**src/rtl/muldiv_pkg.sv**
```systemverilog
// Shared definitions for the sequential multiply/divide unit: op encodings,
// FSM state encoding, default operand width and small op-decode helpers.
package muldiv_pkg;

  localparam int WIDTH_DEFAULT = 32;

  typedef enum logic [1:0] {
    OP_MULT  = 2'b00,
    OP_MULTU = 2'b01,
    OP_DIV   = 2'b10,
    OP_DIVU  = 2'b11
  } op_e;

  typedef enum logic [1:0] {
    ST_IDLE = 2'b00,
    ST_CALC = 2'b01,
    ST_FIX  = 2'b10
  } state_e;

  function automatic logic op_is_div(input op_e op);
    return op[1];
  endfunction

  function automatic logic op_is_signed(input op_e op);
    return ~op[0];
  endfunction

endpackage

```
**src/rtl/muldiv_seq_if.sv**
```systemverilog
// EX-stage <-> multiply/divide unit bundle: request, MFHI/MFLO read, flush,
// and the status/result signals returned to the pipeline and hazard unit.
interface muldiv_seq_if #(
  parameter int WIDTH = muldiv_pkg::WIDTH_DEFAULT
);
  import muldiv_pkg::*;

  logic             start;
  op_e              op;
  logic [WIDTH-1:0] rs_val;
  logic [WIDTH-1:0] rt_val;
  logic             mf_req;
  logic             mf_sel;
  logic             flush;
  logic             busy;
  logic             stall;
  logic [WIDTH-1:0] hi;
  logic [WIDTH-1:0] lo;
  logic [WIDTH-1:0] mf_data;
  logic             done;
  logic             dbz;

  modport master (
    output start, op, rs_val, rt_val, mf_req, mf_sel, flush,
    input  busy, stall, hi, lo, mf_data, done, dbz
  );

  modport slave (
    input  start, op, rs_val, rt_val, mf_req, mf_sel, flush,
    output busy, stall, hi, lo, mf_data, done, dbz
  );

endinterface

```
**src/rtl/muldiv_step.sv**
```systemverilog
// One radix-2 iteration: shift-add multiply step (right shift of {acc,low})
// or restoring divide step (left shift, trial subtract, quotient bit into low).
module muldiv_step #(
  parameter int WIDTH = 32
) (
  input  logic             is_div,
  input  logic [WIDTH-1:0] acc,
  input  logic [WIDTH-1:0] low,
  input  logic [WIDTH-1:0] m,
  output logic [WIDTH-1:0] acc_nxt,
  output logic [WIDTH-1:0] low_nxt
);

  logic [WIDTH:0] sum;
  logic [WIDTH:0] sh;
  logic           ge;

  assign sum = {1'b0, acc} + (low[0] ? {1'b0, m} : '0);
  assign sh  = {acc, low[WIDTH-1]};
  assign ge  = (sh >= {1'b0, m});

  always_comb begin
    acc_nxt = '0;
    low_nxt = '0;
    if (is_div) begin
      // remainder is always < m here, so it fits back into WIDTH bits
      acc_nxt = ge ? WIDTH'(sh - {1'b0, m}) : sh[WIDTH-1:0];
      low_nxt = {low[WIDTH-2:0], ge};
    end else begin
      acc_nxt = sum[WIDTH:1];
      low_nxt = {sum[0], low[WIDTH-1:1]};
    end
  end

endmodule

```
**src/rtl/muldiv_seq.sv**
```systemverilog
// Sequential MULT/MULTU/DIV/DIVU unit: magnitudes iterated for WIDTH cycles,
// signs applied in a FIX cycle, then HI/LO written and done pulsed.
module muldiv_seq
  import muldiv_pkg::*;
#(
  parameter int WIDTH = WIDTH_DEFAULT
) (
  input  logic          clk,
  input  logic          rst,
  muldiv_seq_if.slave   bus
);

  localparam int CW = $clog2(WIDTH);

  state_e           state;
  logic [CW-1:0]    cnt;
  op_e              op_q;
  logic             neg_q;
  logic             rs_neg_q;
  logic             div_zero;
  logic [WIDTH-1:0] acc;
  logic [WIDTH-1:0] low;
  logic [WIDTH-1:0] m;
  logic [WIDTH-1:0] hi_q;
  logic [WIDTH-1:0] lo_q;
  logic             done_q;
  logic             dbz_q;

  logic [WIDTH-1:0] acc_nxt;
  logic [WIDTH-1:0] low_nxt;
  logic             sgn;
  logic             sa;
  logic             sb;
  logic [WIDTH-1:0] abs_rs;
  logic [WIDTH-1:0] abs_rt;
  logic [2*WIDTH-1:0] prod;
  logic [2*WIDTH-1:0] prod_fix;

  assign sgn    = op_is_signed(bus.op);
  assign sa     = sgn & bus.rs_val[WIDTH-1];
  assign sb     = sgn & bus.rt_val[WIDTH-1];
  assign abs_rs = sa ? -bus.rs_val : bus.rs_val;
  assign abs_rt = sb ? -bus.rt_val : bus.rt_val;

  assign prod     = {acc, low};
  assign prod_fix = neg_q ? -prod : prod;

  muldiv_step #(.WIDTH(WIDTH)) u_step (
    .is_div  (op_is_div(op_q)),
    .acc     (acc),
    .low     (low),
    .m       (m),
    .acc_nxt (acc_nxt),
    .low_nxt (low_nxt)
  );

  always_ff @(posedge clk) begin
    if (rst) begin
      state    <= ST_IDLE;
      cnt      <= '0;
      op_q     <= OP_MULT;
      neg_q    <= 1'b0;
      rs_neg_q <= 1'b0;
      div_zero <= 1'b0;
      acc      <= '0;
      low      <= '0;
      m        <= '0;
      hi_q     <= '0;
      lo_q     <= '0;
      done_q   <= 1'b0;
      dbz_q    <= 1'b0;
    end else begin
      done_q <= 1'b0;
      dbz_q  <= 1'b0;
      if (bus.flush) begin
        state <= ST_IDLE;
      end else begin
        case (state)
          ST_IDLE: begin
            if (bus.start) begin
              op_q     <= bus.op;
              neg_q    <= sa ^ sb;
              rs_neg_q <= sa;
              div_zero <= (bus.rt_val == '0);
              acc      <= '0;
              // multiply iterates over the multiplier, divide over the dividend
              low      <= op_is_div(bus.op) ? abs_rs : abs_rt;
              m        <= op_is_div(bus.op) ? abs_rt : abs_rs;
              cnt      <= CW'(WIDTH - 1);
              state    <= ST_CALC;
            end
          end
          ST_CALC: begin
            acc <= acc_nxt;
            low <= low_nxt;
            if (cnt == '0) begin
              state <= ST_FIX;
            end else begin
              cnt <= cnt - 1'b1;
            end
          end
          ST_FIX: begin
            if (op_is_div(op_q)) begin
              // remainder follows dividend sign; zero divisor forces all-ones quotient
              hi_q  <= rs_neg_q ? -acc : acc;
              lo_q  <= div_zero ? '1 : (neg_q ? -low : low);
              dbz_q <= div_zero;
            end else begin
              hi_q <= prod_fix[2*WIDTH-1:WIDTH];
              lo_q <= prod_fix[WIDTH-1:0];
            end
            done_q <= 1'b1;
            state  <= ST_IDLE;
          end
          default: state <= ST_IDLE;
        endcase
      end
    end
  end

  assign bus.busy    = (state != ST_IDLE);
  assign bus.stall   = bus.busy & (bus.start | bus.mf_req);
  assign bus.hi      = hi_q;
  assign bus.lo      = lo_q;
  assign bus.mf_data = bus.mf_sel ? hi_q : lo_q;
  assign bus.done    = done_q;
  assign bus.dbz     = dbz_q;

endmodule

```
**src/flat_wrapper.sv**
```systemverilog
// flat-port wrapper written by rule: the top's interface ports become plain ports
module muldiv_seq_flat import muldiv_pkg::*;
#(
  parameter int WIDTH = WIDTH_DEFAULT
)
  (clk, rst, bus_start, bus_op, bus_rs_val, bus_rt_val, bus_mf_req, bus_mf_sel, bus_flush, bus_busy, bus_stall, bus_hi, bus_lo, bus_mf_data, bus_done, bus_dbz);
  muldiv_seq_if #(.WIDTH(WIDTH)) bus_i ();
  input  logic clk;
  input  logic rst;
  input wire logic [$bits(bus_i.start)-1:0] bus_start;
  input wire logic [$bits(bus_i.op)-1:0] bus_op;
  input wire logic [$bits(bus_i.rs_val)-1:0] bus_rs_val;
  input wire logic [$bits(bus_i.rt_val)-1:0] bus_rt_val;
  input wire logic [$bits(bus_i.mf_req)-1:0] bus_mf_req;
  input wire logic [$bits(bus_i.mf_sel)-1:0] bus_mf_sel;
  input wire logic [$bits(bus_i.flush)-1:0] bus_flush;
  output wire logic [$bits(bus_i.busy)-1:0] bus_busy;
  output wire logic [$bits(bus_i.stall)-1:0] bus_stall;
  output wire logic [$bits(bus_i.hi)-1:0] bus_hi;
  output wire logic [$bits(bus_i.lo)-1:0] bus_lo;
  output wire logic [$bits(bus_i.mf_data)-1:0] bus_mf_data;
  output wire logic [$bits(bus_i.done)-1:0] bus_done;
  output wire logic [$bits(bus_i.dbz)-1:0] bus_dbz;
  assign bus_i.start = bus_start;
  assign bus_i.op = bus_op;
  assign bus_i.rs_val = bus_rs_val;
  assign bus_i.rt_val = bus_rt_val;
  assign bus_i.mf_req = bus_mf_req;
  assign bus_i.mf_sel = bus_mf_sel;
  assign bus_i.flush = bus_flush;
  assign bus_busy = bus_i.busy;
  assign bus_stall = bus_i.stall;
  assign bus_hi = bus_i.hi;
  assign bus_lo = bus_i.lo;
  assign bus_mf_data = bus_i.mf_data;
  assign bus_done = bus_i.done;
  assign bus_dbz = bus_i.dbz;
  muldiv_seq #(.WIDTH(WIDTH)) u_core (.clk(clk), .rst(rst), .bus(bus_i));
endmodule
```
**config.mk**
```make
export PLATFORM = ihp-sg13g2
export DESIGN_NAME = muldiv_seq_flat
export DESIGN_NICKNAME = d
export VERILOG_FILES = /design/src/rtl/muldiv_pkg.sv /design/src/rtl/muldiv_seq_if.sv /design/src/rtl/muldiv_step.sv /design/src/rtl/muldiv_seq.sv /design/src/flat_wrapper.sv
export SDC_FILE = /design/constraint.sdc
export NUM_CORES = 1
export LEC_CHECK = 0
export BUFFER_PORTS_ARGS = -buffer_cell sg13g2_buf_2
export CAP_MARGIN = 20
export CORE_MARGIN = 24
export CORE_UTILIZATION = 43
export CTS_BUF_LIST = sg13g2_buf_4 sg13g2_buf_8
export DETAILED_ROUTE_END_ITERATION = 6
export PLACE_DENSITY = 0.64
export RECOVER_POWER = 25
export SYNTH_ARGS = -nofsm -noshare
export SYNTH_HDL_FRONTEND = slang
export SYNTH_SLANG_ARGS = --single-unit
```
**constraint.sdc**
```tcl
create_clock -name clk -period 6.44 [get_ports clk]
set_input_delay 0.966 -clock clk [delete_from_list [all_inputs] [get_ports clk]]
set_output_delay 0.966 -clock clk [all_outputs]
set_load 0.01 [all_outputs]
```
Yosys cells after proc, flatten, opt, wreduce, memory -nomap -nowiden
Index checks and enable logic that the tools add are counted.
W data, S select, Z words.
{"block": "word_totals", "reg_bits": 174, "latchBits": 0, "ramBits": 0, "rom_bits": 0, "input_bits": 72, "out_inout_bits": 100, "word_cells": 74, "memories": 0}
{"block": "op_classes", "addsub": 8, "multipliers": 0, "n_div": 0, "n_lt_le_gt_ge": 1, "eq_ne": 5, "shift": 0, "muxes": 26, "n_bitwise": 9, "reduce_logical": 12}
{"cell": "$mux W32", "n": 16}
{"cell": "$neg A32 Y32", "n": 4}
{"cell": "$pmux W32 S2", "n": 2}
{"cell": "$mux W64", "n": 1}
{"cell": "$neg A64 Y64", "n": 1}
{"cell": "$add A32 B32 Y33", "n": 1}
{"cell": "$ge A33 B32 Y1", "n": 1}
{"cell": "$logic_not A32 Y1", "n": 1}
{"cell": "$sub A32 B32 Y32", "n": 1}
{"cell": "$mux W5", "n": 2}
{"cell": "$pmux W5 S2", "n": 1}
{"cell": "$reduce_and A3 Y1", "n": 2}
{"cell": "$logic_not A5 Y1", "n": 1}
{"cell": "$sub A5 B1 Y5 const B", "n": 1}
{"cell": "$mux W2", "n": 2}
{"cell": "$ne A2 B2 Y1 const B", "n": 2}
{"cell": "$not A1 Y1", "n": 4}
{"cell": "$pmux W2 S2", "n": 1}
{"cell": "$reduce_and A2 Y1", "n": 2}
{"cell": "$reduce_and A4 Y1", "n": 1}
{"cell": "$reduce_bool A2 Y1", "n": 2}
{"cell": "$reduce_or A4 Y1", "n": 1}
{"cell": "$and A1 B1 Y1", "n": 3}
{"cell": "$eq A2 B1 Y1 const B", "n": 1}
{"cell": "7 further kinds", "n": 7}

Longest topological paths before layout
Gate-level depths: netlist of run 1.
{"block": "logic_depth", "ltp_word": 6, "depth_mapped": 19, "depth_no_buf": 14}

Cells and area by module
A second synthesis of run 1 with hierarchy kept.
{"block": "hier_totals", "cells_unflattened": 2304, "area_unflattened_um2": 29754.2}
{"module": "muldiv_seq", "n_inst": 1, "cells_each": 1354, "area_each_um2": 20078.9, "seq_area_each_um2": 8475.1}
{"module": "muldiv_step", "n_inst": 1, "cells_each": 950, "area_each_um2": 9675.4, "seq_area_each_um2": 0.0}

Worst setup path before layout of run 1
OpenSTA, ideal clock, no wires.
{"block": "synth_timing", "kind": "in2reg", "from": "input bus_rt_val[0]", "to": "register u_core.low[31]", "setup_ns": 0.117, "arrival_time_ns": 2.988, "required_time_ns": 6.323, "path_slack_ns": 3.335, "stages": 17, "n_path_buf": 3, "cell_sequence": "buf_1 or4_1 buf_1 nor4_2 nand4_1 nor4_1 nand2b_1 buf_1 nor3_2 nand3b_1 or4_1 nor2_1 nor2_1 nor2b_1 a21oi_1 nor4_1 a21o_1"}
{"block": "synth_via", "elab_chain_len": 5}
{"item": "from (decl)", "line_no": "flat_wrapper.sv:13", "rtl": "input wire logic [$bits(bus_i.rt_val)-1:0] bus_rt_val;"}
{"item": "$neg A32 Y32", "line_no": "muldiv_seq.sv:43", "rtl": "assign abs_rt = sb ? -bus.rt_val : bus.rt_val;"}
{"item": "$mux W32", "line_no": "muldiv_seq.sv:43"}
{"item": "$mux W32", "line_no": "muldiv_seq.sv:87", "rtl": "low <= op_is_div(bus.op) ? abs_rs : abs_rt;"}
{"item": "$mux W32", "line_no": "muldiv_seq.sv:80", "rtl": "if (bus.start) begin"}
{"item": "$pmux W32 S2", "line_no": "muldiv_seq.sv:78", "rtl": "case (state)"}
{"item": "to (signal assigned)", "line_no": "muldiv_seq.sv:87"}
{"item": "to (signal assigned)", "line_no": "muldiv_seq.sv:95", "rtl": "low <= low_nxt;"}
{"item": "to (decl)", "line_no": "muldiv_seq.sv:22", "rtl": "logic [WIDTH-1:0] low;"}
No other way between the ends. The select of a mux whose other input is x is not followed.
A chain may end at the register's enable or synchronous reset.

Worst setup path in the final report of run 1
Same ends and word-level chain as after synthesis.

==> results.yml, run 1 <==
outcome:
  outcome: "finished, violations left"
  failed_checks: "max-fanout violations"
clock_tree:
  postCtsSetupRepairBufs: 0
  clockBufferDepth: 3
  cts_tree: "done"
  clk_pin_slew_ns: 0.03
  ctsHoldBuffers: 0
  clkLatencyLatePin_ns: 0.32
  cts-resized-gates: 0
  clock_sinks: 173
  numCtsBuffers: 49
  clock-root-buffer: "buf_8"
  htree_levels: 5
setup_path:
  startpoint_type: "input pin"
  cp-endpoint: "u_core.low[31]"
  path_max_fanout: 5
  worstSetupPathType: "in2reg"
  regToRegSetupSlack_ns: 3.21
  worstPathArrival_ns: 3.48
  r2r-end: "u_core.bus.hi[26]"
  reg2reg_depth: 14
  worstPathRequired_ns: 6.64
  startpoint: "bus_rt_val[0]"
  rr_startpoint: "u_core.low[0]"
  endpoint_kind: "flip-flop"
drt:
  drt_iter0_markers: 1092
  wirelength_um: 73400
  wl_per_cell_um: 27.5
  ant_nets: 0
  drc: 0
  vias_per_cell: 6.23
  vias: 16613
  drtPass1Iterations: 5
layout:
  drive_above_1_share: 0.0626
  nets: 2728
  fin_area_mm2: 0.0324
  seqCellArea_mm2: 0.00848
  final_common_cell: "nor2_1"
  nFillCells: 4194
  syn2layout_area_growth_pct: 11.4
  antenna_cells: 0
  layout_common_cells: "nor2_1, buf_1, nand2_1, o21ai_1, a21oi_1"
  multi_input_area_mm2: 0.0179
timing:
  tightestPinTransition_ns: 0.541
  skew_ns: 0.0133
  drv_fanout: 1
  maxSlewViolCount: 0
  relSlewSlack: 0.784
  setup_viol: 0
  period_share: 0.510
  fin_crit_ns: 3.29
  fin_tns_setup_ns: 0
  rsz0062_at_grt: "false"
  fmax_mhz: 304
  hold_viol_final: 0
worst_hold_path:
  hold_class: "reg2reg"
synthesis:
  synth_seq_area_share: 0.292
  synth_area_per_cell_um2: 12.5
  synth_top_area_frac: 0.292
  synth_top_cell_by_area: "dfrbpq_1"
  yosysUniqueCellTypes: 36
  yosysWarnings: 1
  syn-instance-count: 2333
  ys_seq_elements: 173
  syn_area_mm2: 0.0291
  synthTopCellsByArea: "dfrbpq_1, xnor2_1, nor2_1"
floorplan:
  core_mm2: 0.0667
  die_w_um: 308
  tap_cells: 0
  dieHeight_um: 308
  ios: 172
  num_rows: 68
  initial_core_util: 0.436
  die-area_mm2: 0.0949
global_routing:
  grt_pass1_wl_um: 112000
  grt_max_degree: 17
  grt_pass1_vias: 16177
  antenna_found_initial: 0
  grt_usage: 0.0998
  grt_overflow: 0
power:
  power.leakage_uw: 2.24
  p_per_area_mw_per_mm2: 88.7
  ir_drop_mv: 5.09
place:
  port_buffers: 171
  post-dp-hpwl_um: 60800
  gp_congestion: 0.565
  placed_area_mm2: 0.0313
flow_run:
  cap_violations: 0
-- power breakdown --
part           total, µW  internal, µW  switching (µW)
Clock                922           564             356
Combinational        427           166             260
Sequential          1520          1500            27.3
Total               2870          2230             643
-- cells in the mapped netlist --
| master | n |
|---|---|
| xor2_1 | 75 |
| nor2_1 | 307 |
| a221oi_1 | 66 |
| buf_8 | 2 |
| a21o_2 | 1 |
| nor3_2 | 2 |
| o21ai_1 | 231 |
| buf_2 | 10 |
| a21o_1 | 22 |
| nor2_2 | 1 |
| and2_1 | 23 |
| inv_1 | 103 |
| and4_1 | 1 |
| and3_1 | 10 |
| or4_1 | 8 |
| nand2_1 | 238 |
| or3_1 | 4 |
| a21oi_1 | 190 |
| or2_1 | 43 |
| nand3b_1 | 11 |
| nand2_2 | 1 |
| nor3_1 | 63 |
| buf_4 | 5 |
| nand3_1 | 39 |
| buf_1 | 267 |
| nor2b_1 | 42 |
| a21oi_2 | 1 |
| nand2b_1 | 54 |
| dfrbpq_1 | 173 |
| tiehi | 1 |
| nand4_1 | 23 |
| xnor2_1 | 164 |
| nor4_1 | 25 |
| nor4_2 | 7 |
| a22oi_1 | 52 |
| mux2_1 | 68 |
-- routing by layer --
layer	up-vias	routed length (µm)	share of wire	global-route usage
Metal1	8415	-	-	-
Metal2	7616	38100	0.52	0.251
Metal3	566	31400	0.43	0.156
Metal4	16	3870	0.053	0.00226
Metal5	-	59	0.00080	0
-- registers in the layout, indices dropped and copies added (netlist names), 2 cells and up --
| register | count |
|---|---|
| u_core.bus.lo | 32 |
| u_core.state | 2 |
| u_core.cnt | 5 |
| u_core.low | 32 |
| u_core.acc | 32 |
| u_core.bus.hi | 32 |
| u_core.m | 32 |
-- per-stage QoR --
step / power (µW) / util / std cells / setup slack, ns / hold WS (ns)
2_1_floorplan: 1850 / - / 2505 / 3.33 / 0.271
3_3_place_gp: 1950 / 0.468 / 2605 / 2.93 / 0.298
3_5_place_dp: 1960 / 0.468 / 2605 / 2.91 / 0.313
4_1_cts: 2880 / 0.487 / 2667 / 3.24 / 0.321
5_1_grt: 2980 / 0.485 / 2667 / 2.87 / 0.337
6_report: 2870 / 0.485 / 2667 / 3.15 / 0.315
-- how the worst min path moves through the flow --
stage                            startpoint                 to  slack, ns  depth (start not counted)
after floorplan             u_core.div_zero     u_core.bus.dbz       0.27                          1
after global placement        u_core.cnt[4]      u_core.cnt[3]       0.30                          2
after detailed placement  u_core.bus.hi[27]  u_core.bus.hi[27]       0.31                          2
after CTS                     u_core.cnt[4]      u_core.cnt[3]       0.32                          2
after global routing       u_core.bus.lo[0]   u_core.bus.lo[0]       0.34                          2
final                     u_core.bus.hi[27]  u_core.bus.hi[27]       0.32                          2
-- worst max-delay path, stage by stage --
cell      delay, ns
buf_2          0.08
or4_1          0.25
nor4_2         0.22
nand4_1        0.28
nor4_1         0.29
nand2b_1       0.28
nor3_2         0.19
nand3b_1       0.18
or4_1          0.21
nor2_1         0.09
nor2_1         0.05
nor2b_1        0.08
a21oi_1        0.08
nor4_1         0.14
a21o_1         0.10
-- final cells by class --
class                   instances  area share
tie cells                     173      0.0388
repair buffers                384      0.0920
inverters                     103      0.0173
multi-input cells            1772       0.552
flip-flops and latches        173       0.262
clock inverters                13     0.00219
clock buffers                  49      0.0357
-- cell families after synthesis --
group           count (synthesis)  synth area share
simple gates                  902             0.259
compound gates                563             0.194
buf+inv                       387            0.0932
xor+xnor                      239             0.119
flops                         173             0.292
mux                            68            0.0424
other cells                     1          0.000250
No activity file was read; power rests on OpenSTA's default activity.
==> inputs of run 2 (changes only) <==
--- a/config.mk
+++ b/config.mk
@@ -11,7 +11,7 @@
 export CORE_UTILIZATION = 43
 export CTS_BUF_LIST = sg13g2_buf_4 sg13g2_buf_8
 export DETAILED_ROUTE_END_ITERATION = 6
-export PLACE_DENSITY = 0.64
+export PLACE_DENSITY = 0.66
 export RECOVER_POWER = 25
 export SYNTH_ARGS = -nofsm -noshare
 export SYNTH_HDL_FRONTEND = slang
==> constraint.sdc (replaced) <==
create_clock -name clk -period 2.71 [get_ports clk]
set_input_delay 0.4065 -clock clk [delete_from_list [all_inputs] [get_ports clk]]
set_output_delay 0.4065 -clock clk [all_outputs]
set_load 0.01 [all_outputs]
==> run 2 against run 1 <==
The flow still finishes with violations (max-fanout violations). Worst setup slack got worse by 3.0 ns. Non-clock buffer count increased by 109. Count of clock-buffer cells in the layout stayed put. Via count is 3.6% higher. Combinational power increased to 2.6 times the previous value. Clock skew down 0.0011 ns. Critical path depth up 1. Cell area up 3.5%. Critical path type is now reg2reg. Largest power group unchanged.
==> results.yml, run 2 (same netlist as run 1, synthesis figures left out) <==
place:
  post-dp-hpwl_um: 62600
  post-place-cells: 2682
  preCtsSetupSlack_ns: -0.0740
  gp_congestion: 0.567
  placed_area_mm2: 0.0319
  port_buffers: 171
timing:
  relSlewSlack: 0.794
  layout_setup_ws_ns: 0.139
  fmax_mhz: 389
  fin_tns_setup_ns: 0
  fin_crit_ns: 2.57
  skew_ns: 0.0122
  drv_fanout: 1
  hold_viol_final: 0
  tightestPinTransition_ns: 0.515
  maxSlewViolCount: 0
  setup_viol: 0
  rsz0062_at_grt: "true"
  period_share: 0.949
  hold-worst-slack_ns: 0.302
clock_tree:
  clock_sinks: 173
  numCtsBuffers: 49
  clk_pin_slew_ns: 0.03
  clockBufferDepth: 3
  clkLatencyLatePin_ns: 0.32
  htree_levels: 5
  cts_tree: "done"
  clock-root-buffer: "buf_8"
setup_path:
  reg2reg_depth: 16
  startpoint_type: "flip-flop"
  crit_chain: "nor4_2 -> nand4_1 -> nor4_2 -> nand4_1 -> buf_2 -> or4_1 -> nor4_2 -> a21o_2 -> nand3_1 -> buf_2 -> nor4_2 -> nand2_2 -> o21ai_1 -> xnor2_1 -> o21ai_1 -> nor2_2"
  cp_slowest_cell: "nor4_2"
  regToRegSetupSlack_ns: 0.14
  worstPathRequired_ns: 2.90
  cp_top_family: "simple AND/OR/NAND/NOR gates"
  cpPeakStageDelay_ns: 0.21
  worstPathArrival_ns: 2.76
  endpoint_kind: "flip-flop"
  worstSetupPathType: "reg2reg"
  path_max_fanout: 4
  r2r-end: "u_core.bus.hi[31]"
  rr_startpoint: "u_core.low[3]"
  path_buf_inv: 2
  timing.critical_path.mode_cell: "nor4_2"
outcome:
  outcome: "finished, violations left"
  failed_checks: "max-fanout violations"
global_routing:
  grt_max_degree: 17
  grt_pass1_wl_um: 116000
  grt_usage: 0.104
  grt_pass1_vias: 16676
  grt_overflow: 0
  antenna_found_initial: 0
power:
  p_comb_frac: 0.159
  power.leakage_uw: 2.20
  seqPwrFrac: 0.524
  clkPwrFrac: 0.316
  p_per_area_mw_per_mm2: 206
  switching_share: 0.226
  p_int_uw: 5340
  ir_drop_mv: 8.19
  net-switching-power_uw: 1560
floorplan:
  die_w_um: 308
  ios: 172
  tap_cells: 0
  initial_core_util: 0.436
  die-area_mm2: 0.0949
  dieHeight_um: 308
  core_mm2: 0.0667
  num_rows: 68
drt:
  wl_per_cell_um: 27.5
  wirelength_um: 76500
  vias_per_cell: 6.20
  vias: 17206
  ant_nets: 0
  drtPass1Iterations: 5
  drc: 0
  drt_iter0_markers: 1204
layout:
  nFillCells: 4065
  nets: 2837
  drive_above_1_share: 0.0836
  final_common_cell: "buf_1"
  instances_no_fill: 2776
  syn2layout_area_growth_pct: 15.2
  antenna_cells: 0
  fin_area_mm2: 0.0335
  layout_common_cells: "buf_1, nor2_1, nand2_1, o21ai_1, a21oi_1"
worst_hold_path:
  hold_path_end: "u_core.bus.dbz"
  hold_class: "reg2reg"
  hold_start: "u_core.div_zero"
  hold_depth: 1
flow_run:
  cap_violations: 0
## run 2: per-layer routing
| layer | GRT usage | wire length [µm] |
|---|---|---|
| Metal2 | 0.260 | 39300 |
| Metal3 | 0.159 | 32400 |
| Metal4 | 0.00559 | 4820 |
| Metal5 | 0 | 8 |
## run 2: power groups by stage
stage,sequential [µW],combinational (µW),clock [µW]
2_1_floorplan,3600,787,0
3_3_place_gp,3650,1030,0
3_5_place_dp,3650,1050,0
4_1_cts,3620,1060,2200
5_1_grt,3620,1210,2320
6_report,3620,1100,2180
## run 2: repair_timing
item,in CTS,in global routing
pin swaps,1,31
resized for setup,2,42
setup buffers,1,31
hold buffers,0,0
setup endpoints to repair,1,44
## run 2: area by class of cell
| type | instances | area (µm²) | share of cell area |
|---|---|---|---|
| Timing Repair Buffer | 493 | 3940 | 0.118 |
| Clock inverter | 13 | 70.8 | 0.00211 |
| Tie cell | 173 | 1260 | 0.0375 |
| Multi-Input combinational cell | 1772 | 18000 | 0.538 |
| Inverter | 103 | 562 | 0.0168 |
| Clock buffer | 49 | 1160 | 0.0345 |
| Sequential cell | 173 | 8480 | 0.253 |
## run 2: how the worst max path moves through the flow
stage,start,end,slack [ns],depth (start not counted)
3_3_place_gp,bus_rt_val[0],u_core.low[31],-0.04,15
4_1_cts,u_core.low[0],u_core.acc[29],0.01,19
3_5_place_dp,bus_rs_val[0],u_core.low[31],-0.07,15
5_1_grt,u_core.m[13],u_core.acc[30],-0.06,18
6_report,u_core.low[3],u_core.bus.hi[31],0.14,16
2_1_floorplan,bus_rt_val[0],u_core.low[31],0.16,17
## run 2: metrics by stage
step                      utilization  total power, µW
final                           0.502             6900
after global routing            0.502             7150
after CTS                       0.497             6870
after detailed placement        0.478             4700
after global placement          0.478             4680
after floorplan                     -             4390
==> inputs of run 3 (changes only) <==
--- a/config.mk
+++ b/config.mk
@@ -7,12 +7,13 @@
 export LEC_CHECK = 0
 export BUFFER_PORTS_ARGS = -buffer_cell sg13g2_buf_2
 export CAP_MARGIN = 20
-export CORE_MARGIN = 24
+export CORE_ASPECT_RATIO = 1.75
 export CORE_UTILIZATION = 43
 export CTS_BUF_LIST = sg13g2_buf_4 sg13g2_buf_8
 export DETAILED_ROUTE_END_ITERATION = 6
 export PLACE_DENSITY = 0.66
 export RECOVER_POWER = 25
+export SETUP_SLACK_MARGIN = 0.4
 export SYNTH_ARGS = -nofsm -noshare
 export SYNTH_HDL_FRONTEND = slang
 export SYNTH_SLANG_ARGS = --single-unit
==> run 3 against run 2 <==
The flow finishes with violations (max-fanout violations, negative setup slack). Core utilization grew 3.8 points. Sequential power is essentially flat. Via count grew 8.8%. Wire length grew 11%. Sequential share of layout area shrank 1.6 points. Worst hold slack lost 0.020 ns. Final cell count grew 5.2%. Die area shrank 7.5%. Critical endpoint is now u_core.bus.lo[10].
==> results.yml, run 3 (same netlist as run 1, synthesis figures left out) <==
outcome:
  outcome: "finished, violations left"
  failed_checks: "max-fanout violations, negative setup slack"
clock_tree:
  clock-root-buffer: "buf_8"
  htree_levels: 5
  clk_pin_slew_ns: 0.03
  ctsHoldBuffers: 0
  numCtsBuffers: 49
  clockBufferDepth: 3
  clock_sinks: 173
  cts_tree: "done"
  clkLatencyLatePin_ns: 0.33
power:
  p_comb_frac: 0.188
  net-switching-power_uw: 1660
  clkPwrFrac: 0.306
  power.leakage_uw: 2.08
  p_per_area_mw_per_mm2: 199
  ir_drop_mv: 7.30
  seqPwrFrac: 0.506
  switching_share: 0.233
  p_int_uw: 5480
drt:
  ant_nets: 0
  drc: 0
  vias_per_cell: 6.41
  wirelength_um: 84900
  vias: 18728
  wl_per_cell_um: 29.1
  wl_metal3_um: 30300
  dr_wl_metal4_um: 10800
  drtPass1Iterations: 5
  drt-metal2-wl_um: 43800
  drt_iter0_markers: 1502
floorplan:
  dieHeight_um: 379
  tap_cells: 0
  die_w_um: 232
  core_mm2: 0.0666
  num_rows: 90
  ios: 172
  initial_core_util: 0.436
  die-area_mm2: 0.0878
global_routing:
  grt_overflow: 0
  grt_pass1_wl_um: 125000
  grt_pass1_vias: 17096
  antenna_found_initial: 0
  grt_max_degree: 17
  grt_usage: 0.124
place:
  gp_congestion: 0.601
  post-dp-hpwl_um: 68600
  port_buffers: 171
setup_path:
  path_max_fanout: 2
  reg2reg_depth: 30
  endpoint_kind: "flip-flop"
  regToRegSetupSlack_ns: -0.20
  cp-endpoint: "u_core.bus.lo[10]"
  startpoint_type: "flip-flop"
  rr_startpoint: "u_core.low[1]"
  startpoint: "u_core.low[1]"
  worstPathArrival_ns: 3.09
  cpPeakStageDelay_ns: 0.21
  r2r-end: "u_core.bus.lo[10]"
  worstPathRequired_ns: 2.89
  worstSetupPathType: "reg2reg"
  cp_slowest_cell: "xor2_1"
  timing.critical_path.mode_cell: "buf_1"
layout:
  layout_common_cells: "buf_1, nor2_1, o21ai_1, nand2_1, tiehi"
  syn2layout_area_growth_pct: 23.7
  final_common_cell: "buf_1"
  drive_above_1_share: 0.149
  nFillCells: 3946
  multi_input_area_mm2: 0.0186
  antenna_cells: 0
  seqCellArea_mm2: 0.00852
  nets: 2981
timing:
  hold-worst-slack_ns: 0.282
  fmax_mhz: 343
  rsz0062_at_grt: "true"
  fin_tns_setup_ns: -0.672
  maxSlewViolCount: 0
  hold_viol_final: 0
  period_share: 1.07
  layout_setup_ws_ns: -0.202
  setup_viol: 9
  drv_fanout: 1
  tightestPinTransition_ns: 0.648
  fin_crit_ns: 2.91
  skew_ns: 0.0155
  relSlewSlack: 0.742
flow_run:
  cap_violations: 0
worst_hold_path:
  hold_class: "in2reg"
==> run 3: changes by cell type in the layout (fill, tap and decap cells not counted), sizes merged <==
cell and change:
buf +144
==> run 3: what timing repair did <==
action,4_1_cts,5_1_grt
setup endpoints to repair,68,84
pin swaps,42,123
setup buffers,61,56
resized for setup,104,176
==> run 3: area by class of cell <==
cell class,instances,area share
Sequential cell,173,0.237
Multi-Input combinational cell,1772,0.516
Timing Repair Buffer,637,0.162
Clock inverter,13,0.00197
Inverter,103,0.0156
Clock buffer,49,0.0321
Tie cell,173,0.0349
==> run 3: power groups by stage <==
| stage | Sequential, µW | Clock [µW] | Combinational (µW) |
|---|---|---|---|
| 2_1_floorplan | 3600 | 0 | 792 |
| 3_3_place_gp | 3640 | 0 | 1110 |
| 3_5_place_dp | 3640 | 0 | 1120 |
| 4_1_cts | 3610 | 2200 | 1210 |
| 5_1_grt | 3620 | 2320 | 1450 |
| 6_report | 3610 | 2190 | 1340 |
==> run 3: stage by stage <==
| step | setup slack [ns] | area, µm² | utilization | power (µW) | cells |
|---|---|---|---|---|---|
| after detailed placement | -0.0649 | 32500 | 0.487 | 4760 | 2741 |
| after floorplan | 0.230 | 30400 | - | 4390 | 2505 |
| final | -0.202 | 36000 | 0.540 | 7140 | 2920 |
| after global placement | 0.0324 | 32500 | 0.487 | 4740 | 2741 |
| after CTS | 0.0862 | 34700 | 0.520 | 7020 | 2864 |
| after global routing | -0.316 | 36000 | 0.540 | 7380 | 2920 |
==> run 3: how the worst min path moves through the flow <==
stage                     from  cells after the start  slack (ns)              end
2_1_floorplan  u_core.div_zero                      1        0.27   u_core.bus.dbz
5_1_grt              bus_flush                      2        0.25  u_core.state[1]
3_5_place_dp   u_core.rs_neg_q                      2        0.31  u_core.rs_neg_q
6_report             bus_flush                      2        0.28  u_core.state[1]
3_3_place_gp     u_core.cnt[4]                      2        0.30    u_core.cnt[3]
4_1_cts              bus_flush                      2        0.25  u_core.state[1]
==> run 3: metal layers <==
| metal | vias up | share of wire | global-route usage |
|---|---|---|---|
| Metal5 | - | 0.00069 | 0 |
| Metal3 | 1168 | 0.36 | 0.155 |
| Metal4 | 8 | 0.13 | 0.0258 |
| Metal2 | 8621 | 0.52 | 0.340 |
| Metal1 | 8931 | - | - |
==> run 3: worst max-delay path: cells and delay by family, from the launching register on <==
family,cells,cell delay (ns)
flops,1,0.19
buf+inv,24,1.67
simple gates,3,0.46
xor+xnor,1,0.21
compound gates,2,0.22
